## config.mk

```make
export PLATFORM = ihp-sg13g2
export DESIGN_NAME = mer_rr_n
export DESIGN_NICKNAME = d
export VERILOG_FILES = /design/src/rtl/mer_pkg.sv /design/src/rtl/mer_fifo.sv /design/src/rtl/mer_rr_n.sv
export SDC_FILE = /design/constraint.sdc
export NUM_CORES = 1
export LEC_CHECK = 0
export BUFFER_PORTS_ARGS = -buffer_cell sg13g2_buf_2
export CORE_ASPECT_RATIO = 0.7
export CORE_MARGIN = 20
export CORE_UTILIZATION = 55
export DETAILED_ROUTE_END_ITERATION = 16
export HOLD_SLACK_MARGIN = 0.06
export PLACE_DENSITY = 0.76
export SYNTH_ARGS = -nofsm -noshare
export SYNTH_HDL_FRONTEND = slang
export SYNTH_HIERARCHICAL = 1
export SYNTH_SLANG_ARGS = --single-unit
```

## constraint.sdc

```tcl
create_clock -name clk -period 2.4 [get_ports clk]
set_input_delay 0.12 -clock clk [delete_from_list [all_inputs] [get_ports clk]]
set_output_delay 0.12 -clock clk [all_outputs]
set_load 0.05 [all_outputs]
```

## src/rtl/mer_pkg.sv

```systemverilog
// rtl/mer_pkg.sv - packet layout and arbitration mode constants for the merger
package mer_pkg;

  localparam int PKT_W    = 64;
  localparam int LR_B     = 63;
  localparam int NODE_LSB = 47;
  localparam int GEN_LSB  = 35;
  localparam int OPR_LSB  = 3;
  localparam int UNI_B    = 2;
  localparam int WEN_LSB  = 0;

  localparam int NODE_W = LR_B - NODE_LSB;
  localparam int GEN_W  = NODE_LSB - GEN_LSB;
  localparam int OPR_W  = GEN_LSB - OPR_LSB;
  localparam int WEN_W  = UNI_B - WEN_LSB;

  localparam int MODE_RR  = 0;
  localparam int MODE_FIX = 1;

  typedef struct packed {
    logic              lr;
    logic [NODE_W-1:0] node;
    logic [GEN_W-1:0]  gen;
    logic [OPR_W-1:0]  opr;
    logic              uni_opr;
    logic [WEN_W-1:0]  mem_wen;
  } pkt_t;

endpackage

```

## src/rtl/mer_fifo.sv

```systemverilog
// rtl/mer_fifo.sv - single-channel synchronous FIFO with head-of-queue output
module mer_fifo
  import mer_pkg::*;
#(
  parameter int DEPTH = 4
) (
  input  logic clk,
  input  logic rst,
  input  logic push,
  input  logic pop,
  input  pkt_t din,
  output pkt_t head,
  output logic full,
  output logic empty
);

  localparam int AW = $clog2(DEPTH);

  pkt_t          mem [DEPTH];
  logic [AW-1:0] wr_ptr;
  logic [AW-1:0] rd_ptr;
  logic [AW:0]   count;

  // Pointers wrap naturally; count carries the extra bit to tell full from empty.
  always_ff @(posedge clk) begin
    if (rst) begin
      wr_ptr <= '0;
      rd_ptr <= '0;
      count  <= '0;
    end else begin
      if (push) wr_ptr <= wr_ptr + 1'b1;
      if (pop)  rd_ptr <= rd_ptr + 1'b1;
      if (push && !pop)      count <= count + 1'b1;
      else if (pop && !push) count <= count - 1'b1;
    end
  end

  always_ff @(posedge clk) begin
    if (push) mem[wr_ptr] <= din;
  end

  assign head  = mem[rd_ptr];
  assign full  = (count == (AW+1)'(DEPTH));
  assign empty = (count == '0);

endmodule

```

## src/rtl/mer_rr_n.sv

```systemverilog
// rtl/mer_rr_n.sv - N-channel packet merger: per-channel FIFOs, RR/fixed arbiter, registered output
module mer_rr_n #(
  parameter int N_CH  = 4,
  parameter int DEPTH = 4,
  parameter int MODE  = mer_pkg::MODE_RR,
  parameter int PKT_W = mer_pkg::PKT_W,
  parameter int CH_W  = $clog2(N_CH)
) (
  input  logic                  clk,
  input  logic                  rst,
  input  logic [N_CH-1:0]       in_valid_i_mer,
  output logic [N_CH-1:0]       in_ready_o_mer,
  input  logic [N_CH*PKT_W-1:0] pkt_i_mer,
  output logic                  out_valid_o_mer,
  input  logic                  out_ready_i_mer,
  output logic [PKT_W-1:0]      pkt_o_mer,
  output logic [CH_W-1:0]       src_o_mer,
  output logic                  ovf_o_mer
);

  import mer_pkg::*;

  logic [N_CH-1:0] full;
  logic [N_CH-1:0] empty;
  logic [N_CH-1:0] push;
  logic [N_CH-1:0] pop;
  pkt_t            head [N_CH];
  logic [CH_W-1:0] ptr;
  logic [CH_W-1:0] grant;
  logic            any;
  logic            load;

  for (genvar c = 0; c < N_CH; c++) begin : g_ch
    mer_fifo #(.DEPTH(DEPTH)) u_fifo (
      .clk   (clk),
      .rst   (rst),
      .push  (push[c]),
      .pop   (pop[c]),
      .din   (pkt_t'(pkt_i_mer[c*PKT_W +: PKT_W])),
      .head  (head[c]),
      .full  (full[c]),
      .empty (empty[c])
    );
  end

  assign in_ready_o_mer = rst ? '0 : ~full;
  assign push           = in_valid_i_mer & in_ready_o_mer;
  assign load           = !out_valid_o_mer || out_ready_i_mer;
  assign any            = ~&empty;

  // Round-robin scans from ptr+1 with wrap; fixed priority scans from channel 0.
  always_comb begin
    int   idx;
    logic found;
    grant = '0;
    found = 1'b0;
    idx   = 0;
    for (int i = 1; i <= N_CH; i++) begin
      if (MODE == MODE_FIX) idx = i - 1;
      else begin
        idx = int'(ptr) + i;
        if (idx >= N_CH) idx = idx - N_CH;
      end
      if (!found && !empty[CH_W'(idx)]) begin
        grant = CH_W'(idx);
        found = 1'b1;
      end
    end
  end

  always_comb begin
    pop = '0;
    if (load && any) pop[grant] = 1'b1;
  end

  always_ff @(posedge clk) begin
    if (rst) begin
      out_valid_o_mer <= 1'b0;
      pkt_o_mer       <= '0;
      src_o_mer       <= '0;
      ovf_o_mer       <= 1'b0;
      ptr             <= CH_W'(N_CH - 1);
    end else begin
      if (|(in_valid_i_mer & ~in_ready_o_mer)) ovf_o_mer <= 1'b1;
      if (load) begin
        out_valid_o_mer <= any;
        if (any) begin
          pkt_o_mer <= head[grant];
          src_o_mer <= grant;
          if (MODE == MODE_RR) ptr <= grant;
        end
      end
    end
  end

endmodule
```

## Yosys cells after proc, flatten, opt, wreduce, memory -nomap -nowiden

Memory sizes are Yosys's and may differ from the RTL's. A register that Yosys moved wholly into a read port is not among the register bits.
Index checks and enable logic that the tools add are counted.

- Mux-type cells: 54
- Reduce and logical (&&, ||, !) cells: 40
- Equality and inequality tests: 4
- $add $sub $neg: 24
- Bitwise gates (word level): 6
- Order comparisons: 11

Operators by type and width:

| operator | number |
|---|---|
| $bmux W64 S2 | 1 |
| $mux W64 | 2 |
| $mux W2 | 16 |
| $mux W3 | 8 |
| $mux W1 | 20 |
| $add A2 B1 Y2 const B | 8 |
| $lt A2 B4 Y1 const B | 4 |
| $logic_not A1 Y1 | 15 |
| $logic_and A1 B1 Y1 | 13 |
| $add A3 B1 Y3 const B | 4 |
| $eq A3 B3 Y1 const B | 4 |
| $ge A3 B3 Y1 const B | 4 |
| $logic_not A3 Y1 | 4 |
| $sub A3 B1 Y3 const B | 4 |
| $and A4 B4 Y4 | 2 |
| $bmux W1 S2 | 4 |
| $mux W4 | 2 |
| $not A4 Y4 | 2 |
| $reduce_bool A2 Y1 | 4 |
| $sub A2 B1 Y2 const B | 4 |
| $add A2 B2 Y3 const B | 2 |
| $add A2 B3 Y4 const B | 1 |
| $ge A4 B3 Y1 const B | 1 |
| $reduce_and A4 Y1 | 1 |
| other kinds (9) | 9 |

- Output and inout bits: 72
- Register bits: 98
- Memories: 4
- Bits of input ports: 263
- Word-level logic and storage cells: 160
- Bits in writable memories: 1,024

Memories:

| name | words | bits a word | read ports | clocked after memory_dff | write ports | line | RTL |
|---|---|---|---|---|---|---|---|
| g_ch[0].u_fifo.mem | 4 | 64 | 1 | 1 | 1 | mer_fifo.sv:19 | `pkt_t mem [DEPTH];` |
| g_ch[1].u_fifo.mem | 4 | 64 | 1 | 1 | 1 | mer_fifo.sv:19 |  |
| g_ch[2].u_fifo.mem | 4 | 64 | 1 | 1 | 1 | mer_fifo.sv:19 |  |
| g_ch[3].u_fifo.mem | 4 | 64 | 1 | 1 | 1 | mer_fifo.sv:19 |  |

## Logic depth before layout (Yosys ltp)

Gate-level depths: netlist of the first run.

- Word-level depth: 23
- Gate-level depth with buffers: 15
- Gate-level depth less buffers: 9

## Modules after synthesis

The synthesis of the first run kept the hierarchy.

Modules (own cells, without submodules):

| module | area an instance (um^2) | seq. area each (um^2) | cells each | instances |
|---|---|---|---|---|
| mer_fifo | 21,903.4 | 12,982.0 | 665 | 4 |
| mer_rr_n | 12,747.9 | 3,429.2 | 984 | 1 |

## Worst setup path after synthesis of the first run

OpenSTA, ideal clock, no wires.

- Kind: register to register
- Start point: register g_ch[2].u_fifo.count[1]
- End point: register g_ch[2].u_fifo.count[2]
- Data arrival time: 1.623 ns
- Library setup time: 0.122 ns
- Slack: 0.656 ns
- Cell stages (with the launch flop): 16
- Path buffers: 6
- Required time: 2.278 ns
- Clock period less this slack: 1.744 ns
- Path through: dfrbpq_1 -> nor3_1 -> buf_8 -> nor2b_2 -> buf_4 -> and2_1 -> buf_4 -> buf_8 -> buf_8 -> a221oi_1 -> and2_2 -> and2_1 -> buf_2 -> nor2b_1 -> a22oi_1 -> mux2_1

- Longest elaborated chain between the ends: 21
- Elaborated cells on any way between the ends: 50
- Classes of those cells: 2 x add/sub; 2 x order compare; 1 x eq/ne; 25 x mux; 2 x bitwise; 18 x reduce/logical

RTL lines:

| element | line | RTL |
|---|---|---|
| start, declared | mer_fifo.sv:22 | `logic [AW:0] count;` |
| start signal, assigned | mer_fifo.sv:33 | `if (push && !pop) count <= count + 1'b1;` |
| start signal, assigned | mer_fifo.sv:34 | `else if (pop && !push) count <= count - 1'b1;` |
| $logic_not A3 Y1 * | mer_fifo.sv:44 | `assign empty = (count == '0);` |
| net empty[2] | mer_rr_n.sv:24 | `logic [N_CH-1:0] empty;` |
| $bmux W1 S2 | mer_rr_n.sv:64 | `if (!found && !empty[CH_W'(idx)]) begin` |
| $mux W1 (not written as such) (2 in a row) | mer_rr_n.sv:64 |  |
| $logic_not A1 Y1 | mer_rr_n.sv:64 |  |
| $logic_and A1 B1 Y1 | mer_rr_n.sv:64 |  |
| $mux W1 | mer_rr_n.sv:64 |  |
| $logic_not A1 Y1 | mer_rr_n.sv:64 |  |
| [6 not listed] | n/a |  |
| $logic_and A1 B1 Y1 (not written as such) | mer_rr_n.sv:73 | `if (load && any) pop[grant] = 1'b1;` |
| $mux W1 (not written as such) | mer_rr_n.sv:73 |  |
| $demux W1 S2 | mer_rr_n.sv:73 |  |
| $mux W4 * | mer_rr_n.sv:73 |  |
| net pop[2] | mer_rr_n.sv:26 | `logic [N_CH-1:0] pop;` |
| $logic_not A1 Y1 | mer_fifo.sv:33 |  |
| $logic_and A1 B1 Y1 | mer_fifo.sv:33 |  |
| $mux W3 or $reduce_bool A2 Y1 (tied branches) | n/a |  |

Mark *: on every way through the listed nets, which the timed path passes. The rest lies on a longest branch. The select of a mux whose other input is x is not followed.
A chain may end at the register's enable or synchronous reset.

## Worst setup path after layout of the first run

- Start point: register g_ch[1].u_fifo.count[1]
- End point: register pkt_o_mer[18]

- Longest elaborated chain between the ends: 17
- Elaborated cells on any way between the ends: 35
- Classes of those cells: 22 x mux; 2 x bitwise; 11 x reduce/logical

RTL lines:

| element | line | RTL |
|---|---|---|
| start, declared | mer_fifo.sv:22 |  |
| start signal, assigned | mer_fifo.sv:33 |  |
| start signal, assigned | mer_fifo.sv:34 |  |
| $logic_not A3 Y1 * | mer_fifo.sv:44 |  |
| net empty[1] | mer_rr_n.sv:24 |  |
| $bmux W1 S2 | mer_rr_n.sv:64 |  |
| $mux W1 (not written as such) (2 in a row) | mer_rr_n.sv:64 |  |
| $logic_not A1 Y1 | mer_rr_n.sv:64 |  |
| $logic_and A1 B1 Y1 | mer_rr_n.sv:64 |  |
| $mux W1 | mer_rr_n.sv:64 |  |
| $logic_not A1 Y1 | mer_rr_n.sv:64 |  |
| $logic_and A1 B1 Y1 | mer_rr_n.sv:64 |  |
| $mux W1 | mer_rr_n.sv:64 |  |
| $logic_not A1 Y1 | mer_rr_n.sv:64 |  |
| $logic_and A1 B1 Y1 | mer_rr_n.sv:64 |  |
| $mux W2 | mer_rr_n.sv:64 |  |
| $not A2 Y3 (not written as such) | mer_rr_n.sv:88 | `pkt_o_mer <= head[grant];` |
| $bmux W64 S2 | mer_rr_n.sv:88 |  |
| $mux W64 (not written as such) (2 in a row) | mer_rr_n.sv:88 |  |
| end signal, assigned | mer_rr_n.sv:88 |  |
| end, declared | mer_rr_n.sv:16 | `output logic [PKT_W-1:0] pkt_o_mer,` |

Marks and branches as above.

==> reports/metrics.csv, run 1 <==
metric,value,unit
status,"complete, but fails checks",
violations,fanout limit,
power,78.4,mW
grt_max_degree,17,
synth_comb_area_leader,multiplexers,
ys_ff_latch,1130,
synthCells,3644,
cts-resized-gates,0,
crit_arrival,2410,ps
io_buffers,334,
area_delta_synth_final,21.4,%
postSynthAreaPerCell,27.5,sq um
ys_seq_area_share,55.2,%
rsz0062_at_grt,no,
wl_per_cell,36.6,um
ys_warn_count,7,
synth_top_area_share,55.2,%
finalCritPeriodShare,88.0,%
regToRegEndpoint,pkt_o_mer[18]$_SDFFE_PP0P_,
htree_num_levels,5,
diodes,0,
drv_cap,0,
synth_cell_types,34,
grt_use_total,12.1,%
slew-limit-headroom,78.7,%
wl,210000,um
finalCriticalPeriod,2110,ps
setup_viol,0,
synth-simple-area-share,2.21,%
grt.busiest_layer,Metal2,
clockBufferDepth,4,
post-cts-setup-buffers,0,
path_clk_slew,30,ps
cts_tree,done,
path_class,register to register,
min_from,in_valid_i_mer[0],
antenna_found_initial,4,
vias,34700,
nets,5991,
syn_area,0.100,sq mm
ys.flop_type,dfrbpq_1,
drv_fanout,1,
clock-sinks,1130,
grt_pass1_wl,305000,um
die_x,551,um
synth_largest_area_cell,dfrbpq_1,
place_congestion,0.532,
grtUsagemetal4,0.280,%
holdPathEnd,g_ch[0].u_fifo/count[0]$_SDFFE_PP0P_,
numCtsBuffers,191,
dieArea,0.219,sq mm
ioPinCount,335,
metal2_usage,27.3,%
core,0.179,sq mm
drc_errors,0,
fin_skew,22.9,ps
reg2reg_depth,10,
drive_gt1_share,11.7,%
hold_path_depth,5,
synth_compound_area_share,5.66,%
start_util,56.0,%
dr.first_iter.drc_count,2055,
end_kind,register,
rrSetupSlack,290,ps
vias_per_cell,6.04,
place_hpwl,166000,um
fmax,474,MHz
die_h,397,um
first_pass_iters,5,
gr-total-overflow,0,
power_density,644,mW/mm^2
grt_pass1_vias,37700,
synthTopCellsByArea,"dfrbpq_1 55%, mux2_1 19%, mux4_1 9.7%",
tns,0,ps
critical_path.max_fanout,8,
worst_pin_slew,533,ps
r2r-start,g_ch[1].u_fifo/count[1]$_SDFFE_PP0P_,
report.final.slew_viol_count,0,
synthXorXnorAreaFrac,0.347,%
antenna_left,0,
synth_mux_area_share,28.5,%
placement_rows,93,
total_leakage_power,4610,nW
hold_violations,0,
hold_path.class,input port to register,
clock_latency,430,ps
holdBufCountCts,262,
worst_ep_required_time,2700,ps
taps,0,
use_metal3,21.4,%
cts_root_buf,buf_16,
start_kind,register,
irDropWorstVdd,0.0167,V
metrics by stage:
stage | worst slack (ps) | std cells | utilization, % | hold slack (ps) | instance area [sq um]
floorplan | 656 | 4769 | - | 249 | 109000
finish | 288 | 5741 | 67.9 | 148 | 122000
CTS | 386 | 5741 | 67.9 | 73.1 | 122000
global route | 187 | 5741 | 67.9 | 138 | 122000
global placement | 412 | 5272 | 60.3 | 308 | 108000
detailed placement | 403 | 5273 | 60.3 | 309 | 108000
sequential cells by signal, summed over array words and instances, names as in the netlist, named ones only:
name and flops:
pkt_o_mer 64, g_ch.u_fifo/count 12, g_ch.u_fifo/rd_ptr 8, ptr 2
g_ch.u_fifo/wr_ptr 8, src_o_mer 2, g_ch.u_fifo/mem 1024, out_valid_o_mer 1
ovf_o_mer 1
area by class of cell:
| class | count | area, sq um |
|---|---|---|
| fillers | 7477 | 57500 |
| tie cells | 1130 | 8200 |
| repair buffers | 1079 | 11400 |
| clock buffers | 206 | 9340 |
| flip-flops and latches | 1130 | 55400 |
| inverters | 138 | 775 |
| multi-input cells | 2058 | 36800 |
metal layers:
metal | vias up | routed length [um] | share of wire (%)
Metal1 | 17900 | - | -
Metal2 | 16200 | 103000 | 49
Metal5 | - | 928 | 0.44
Metal4 | 28 | 4680 | 2.2
Metal3 | 646 | 102000 | 49
synthesized netlist by cell type (12+ instances only):
cell / number
dfrbpq_1: 1130
mux2_1: 1037
mux4_1: 256
a221oi_1: 195
o21ai_1: 137
inv_1: 133
nor2_1: 114
buf_16: 101
buf_2: 74
nor3_1: 72
a21o_1: 70
a21oi_1: 70
buf_8: 59
buf_1: 57
buf_4: 22
nor2b_1: 19
and2_1: 17
xnor2_1: 12
xor2_1: 12
worst max path at each step:
stage	start	endpoint	slack, ps	cells past startpoint
global placement	register	pkt_o_mer[19]$_SDFFE_PP0P_	410	6
finish	g_ch[1].u_fifo/count[1]$_SDFFE_PP0P_	pkt_o_mer[18]$_SDFFE_PP0P_	290	10
detailed placement	g_ch[1].u_fifo/count[0]$_SDFFE_PP0P_	g_ch[1].u_fifo/mem[0][54]$_DFFE_PP_	400	9
floorplan	g_ch[2].u_fifo/count[1]$_SDFFE_PP0P_	g_ch[2].u_fifo/count[2]$_SDFFE_PP0P_	660	15
CTS	g_ch[1].u_fifo/count[0]$_SDFFE_PP0P_	g_ch[1].u_fifo/mem[0][38]$_DFFE_PP_	390	9
global route	g_ch[2].u_fifo/count[2]$_SDFFE_PP0P_	pkt_o_mer[21]$_SDFFE_PP0P_	190	10
power by group:
group	switching, mW	total (mW)	internal, mW
Combinational	12.6	23.0	10.4
Sequential	2.50	36.9	34.4
Clock	5.97	18.5	12.5
Total	21.1	78.4	57.3
worst max-delay path, stage by stage (launching register included):
cell and delay, ps:
dfrbpq_1 210, nor3_1 190, buf_1 210, mux2_1 280, buf_2 190, buf_1 190
buf_1 210, nor3_1 80, a221oi_1 210, a21o_1 180, a21oi_1 60
logic make-up (layout without fill, tap and decap cells):
family | after synthesis | in the layout
mux | 1293 | 1293
flops | 1130 | 1130
buf+inv | 451 | 1423
other cells | 5 | 1130
simple gates | 262 | 262
xor+xnor | 24 | 24
compound gates | 479 | 479
cells in the final DEF, fill, tap and decap left out, types with 4 or more instances in the layout:
cell type and n:
nand3_1 6, nor2_1 114, tiehi 1130, a22oi_1 6, xor2_1 12, dfrbpq_1 1130, a221oi_1 195, nand3b_1 4
and2_1 17, nor3_1 72, nand2_1 9, nor2b_1 19, a21o_1 70, mux2_1 1037, nand2_2 6, buf_4 22
buf_2 403, nor2_2 4, mux4_1 256, a21oi_1 70, dlygate4sd3_1 262, buf_8 17, o21ai_1 137, xnor2_1 12
inv_4 4, inv_1 133, buf_1 375, nor3_2 4, buf_16 206
Note: power is estimated with default switching activity, not from simulation.
==> inputs of run 2 (changes only) <==
- CORE_UTILIZATION: 55 -> 59
- PLACE_DENSITY: 0.76 -> 0.81
- REMOVE_ABC_BUFFERS: not set -> 1
==> reports/metrics.csv, run 2 (synthesis gave the netlist of run 1 again) <==
metric,value,unit
dr.first_iter.drc_count,1781,
clockBufferDepth,4,
clock-sinks,1130,
fin_cells,5755,
area_delta_synth_final,21.7,%
drv_cap,0,
top_regs,"g_ch.u_fifo/mem (1024), pkt_o_mer (64), g_ch.u_fifo/count (12)",
ioPinCount,335,
path_clk_slew,20,ps
wl,204000,um
report.final.slew_viol_count,0,
crit_top_cell,dlygate4sd3_1,
worst_ep_required_time,2700,ps
fin_skew,22.8,ps
finalCriticalPeriod,2110,ps
end_kind,register,
rsz0062_at_grt,no,
die_h,385,um
first_pass_iters,5,
cts_root_buf,buf_16,
use_metal3,20.9,%
worst_pin_slew,605,ps
placement_rows,90,
grt.busiest_layer,Metal2,
critical_path.max_fanout,5,
io_buffers,334,
crit_arrival,2410,ps
violations,fanout limit,
dieArea,0.205,sq mm
vias_per_cell,6.08,
vias,35000,
layout_common_cells,"1130 x dfrbpq_1, 1130 x tiehi, 1037 x mux2_1, 415 x buf_2, 368 x buf_1",
crit_slowest_cell,dlygate4sd3_1,
final_util,72.9,%
setup.worst_path.start,g_ch[1].u_fifo/count[0]$_SDFFE_PP0P_,
status,"complete, but fails checks",
regMostFlops,g_ch.u_fifo/mem,
power_density,634,mW/mm^2
antenna_left,0,
antenna_found_initial,4,
taps,0,
path_cells,nor2_1 -> and2_1 -> o21ai_1 -> dlygate4sd3_1 -> nand3_1 -> dlygate4sd3_1 -> nor3_1 -> nor2_1 -> dlygate4sd3_1,
hold_violations,0,
drv_fanout,1,
fmax,474,MHz
slew-limit-headroom,75.9,%
path_class,register to register,
r2r-start,g_ch[1].u_fifo/count[0]$_SDFFE_PP0P_,
die_x,533,um
drive_gt1_share,12.0,%
grtUsagemetal4,0.162,%
core,0.168,sq mm
place_hpwl,156000,um
start_util,59.9,%
largest_register_ffs,1024,
drc_errors,0,
clock_latency,430,ps
finalCritPeriodShare,87.9,%
grt_use_total,12.6,%
gr-total-overflow,0,
wl_per_cell,35.4,um
place_congestion,0.545,
slowest_delay,410,ps
grt_pass1_vias,37900,
grt_max_degree,17,
dp.cells,5288,
nets,6005,
metal2_usage,30.2,%
grt_pass1_wl,301000,um
setup_viol,0,
cp_top_family,buffers and inverters,
irDropWorstVdd,0.0159,V
worst-path-buf-inv,3,
cts_tree,done,
htree_num_levels,5,
min_from,out_ready_i_mer,
start_kind,register,
numCtsBuffers,191,
tns,0,ps
diodes,0,
total_leakage_power,3900,nW
hold_path.class,input port to register,
[run 2: cell count changes in the layout (fill, tap and decap cells not counted), sizes merged]
cell / delta
dlygate4sd3: -1
buf: +15
[run 2: where the power goes]
group | internal, mW | switching [mW]
registers | 34.4 | 2.57
clock network | 12.5 | 5.92
logic | 10.5 | 11.5
[run 2: final cells by class]
| cell class | count | area, sq um |
|---|---|---|
| Clock buffer | 206 | 9340 |
| Sequential cell | 1130 | 55400 |
| Inverter | 138 | 775 |
| Tie cell | 1130 | 8200 |
| Timing Repair Buffer | 1093 | 11600 |
| Multi-Input combinational cell | 2058 | 36800 |
| Fill cell | 6341 | 45400 |
[run 2: through the flow]
step | setup WS (ps) | hold WS (ps) | instance area (sq um) | total power [mW]
detailed placement | 349 | 302 | 109000 | 58.4
global placement | 377 | 308 | 109000 | 57.8
CTS | 342 | 79.0 | 122000 | 77.2
finish | 291 | 175 | 122000 | 77.4
floorplan | -1170 | 173 | 101000 | 52.0
global route | 158 | 121 | 122000 | 80.3
[run 2: final timing paths]
| check | end | slack [ps] | cells after the start |
|---|---|---|---|
| setup reg to reg | ovf_o_mer$_SDFFE_PP0P_ | 290 | 9 |
| setup / recovery | ovf_o_mer$_SDFFE_PP0P_ | 290 | 9 |
| hold / removal | out_valid_o_mer$_SDFFE_PP0P_ | 180 | 4 |
| hold reg to reg | src_o_mer[1]$_SDFFE_PP0P_ | 310 | 2 |
[run 2: worst register-to-register path, delay by kind of cell, from the launching register on]
family / cells / stage delay, ps
compound gates: 1 / 100
simple gates: 5 / 500
buf+inv: 3 / 1180
flops: 1 / 230
[run 2: routing by layer]
metal / routed length [um] / vias to the layer above / share of wire, %
Metal1: - / 17900 / -
Metal2: 106000 / 16400 / 52
Metal3: 93100 / 703 / 46
Metal4: 4880 / 13 / 2.4
Metal5: 67 / - / 0.033
[run 2: repair_timing]
action | in CTS | in global routing
hold buffers | 261 | 0
resized for setup | 0 | 0
endpoints found under the hold margin | 1025 | 0
setup buffers | 0 | 0
setup endpoints to repair | 0 | 0
==> inputs of run 3 (changes only) <==
- CORE_UTILIZATION: 59 -> 60
- PLACE_DENSITY: 0.81 -> 0.82
- SLEW_MARGIN: not set -> 20
==> reports/metrics.csv, run 3 (synthesis gave the netlist of run 1 again) <==
metric,value,unit
end_kind,register,
grt_pass1_wl,309000,um
place_congestion,0.537,
hold_path.class,input port to register,
crit_arrival,2370,ps
vias_per_cell,6.21,
dr.first_iter.drc_count,2019,
power_density,635,mW/mm^2
start_kind,register,
path_class,register to register,
whs,268,ps
dieArea,0.202,sq mm
critical_path.max_fanout,8,
final_area,0.122,sq mm
htree_num_levels,5,
hold_violations,0,
area_delta_synth_final,21.6,%
status,"complete, but fails checks",
placement_rows,89,
irDropWorstVdd,0.0141,V
grt_use_total,13.1,%
cts_tree,done,
total_leakage_power,3710,nW
wl,211000,um
drive_gt1_share,11.9,%
grt_max_degree,17,
slew-limit-headroom,77.9,%
drc_errors,0,
clock-sinks,1130,
cts_root_buf,buf_16,
io_buffers,334,
tns,0,ps
regMostFlops,g_ch.u_fifo/mem,
setup_viol,0,
rsz0062_at_grt,no,
core,0.164,sq mm
top_regs,"g_ch.u_fifo/mem (1024), pkt_o_mer (64), g_ch.u_fifo/count (12)",
report.final.slew_viol_count,0,
start_util,61.1,%
violations,fanout limit,
worst_ep_required_time,2690,ps
die_x,529,um
numCtsBuffers,191,
largest_register_ffs,1024,
taps,0,
antenna_left,0,
gr-total-overflow,0,
ioPinCount,335,
drv_cap,0,
worst_pin_slew,554,ps
clockBufferDepth,4,
num-fill-cells,6081,
power,77.5,mW
layout_common_cells,"1130 x dfrbpq_1, 1130 x tiehi, 1037 x mux2_1, 416 x buf_2, 370 x buf_1",
path_clk_slew,20,ps
grt_pass1_vias,38100,
vias,35700,
drv_fanout,1,
fin_skew,25.6,ps
die_h,382,um
setup_ws,312,ps
wl_per_cell,36.8,um
nets,6001,
place_hpwl,159000,um
fmax,479,MHz
clock_latency,420,ps
finalCritPeriodShare,87.0,%
first_pass_iters,5,
antenna_found_initial,2,
finalCriticalPeriod,2090,ps
dpl-instance-area,0.108,sq mm
place_ws,358,ps
[run 3: per-stage QoR]
stage,util [%],std cells
5_1_grt,74.2,5751
6_report,74.2,5752
4_1_cts,74.2,5751
3_3_place_gp,65.9,5284
2_1_floorplan,-,4456
3_5_place_dp,65.9,5284
[run 3: report_power, final]
part	switching (mW)	internal, mW	total (mW)
logic	11.5	10.5	22.0
registers	2.65	34.4	37.1
clock network	5.97	12.5	18.5
total	20.1	57.4	77.5
[run 3: final timing paths]
check / endpoint / depth (start not counted) / slack (ps) / from
hold reg to reg: g_ch[2].u_fifo/mem[2][58]$_DFFE_PP_ / 1 / 310 / g_ch[2].u_fifo/mem[2][58]$_DFFE_PP_
hold / removal: g_ch[3].u_fifo/wr_ptr[1]$_SDFFE_PP0P_ / 5 / 270 / in_valid_i_mer[3]
setup / recovery: pkt_o_mer[12]$_SDFFE_PP0P_ / 11 / 310 / g_ch[3].u_fifo/count[1]$_SDFFE_PP0P_
setup reg to reg: pkt_o_mer[12]$_SDFFE_PP0P_ / 11 / 310 / g_ch[3].u_fifo/count[1]$_SDFFE_PP0P_
[run 3: cell type report]
| type | count | area (sq um) | area share (%) |
|---|---|---|---|
| Sequential cell | 1130 | 55400 | 45.4 |
| Multi-Input combinational cell | 2058 | 36800 | 30.2 |
| Timing Repair Buffer | 1089 | 11500 | 9.44 |
| Clock buffer | 206 | 9340 | 7.66 |
| Tie cell | 1130 | 8200 | 6.72 |
| Inverter | 138 | 775 | 0.635 |
| Antenna cell | 1 | 5.44 | 0.00446 |
[run 3: critical path, cell delays in order, from the launching register on]
cell and delay, ps:
dfrbpq_1 200, nor3_1 290, buf_1 230, nor2b_1 150, a21o_1 90, a221oi_1 80, buf_1 180, buf_1 160
buf_1 150, buf_1 180, a21o_1 150, a21oi_1 100
[run 3: what timing repair did]
item / CTS / global route
setup buffers: 0 / 0
setup endpoints to repair: 0 / 0
endpoints found under the hold margin: 1030 / 0
gates resized for setup: 0 / 0
hold buffers: 261 / 0
[run 3: metal layers]
layer | GRT usage, % | wire length [um] | part of all wire (%)
Metal4 | 0.325 | 6610 | 3.1
Metal3 | 21.4 | 95300 | 45
Metal5 | 0.0183 | 222 | 0.11
Metal2 | 31.8 | 109000 | 52
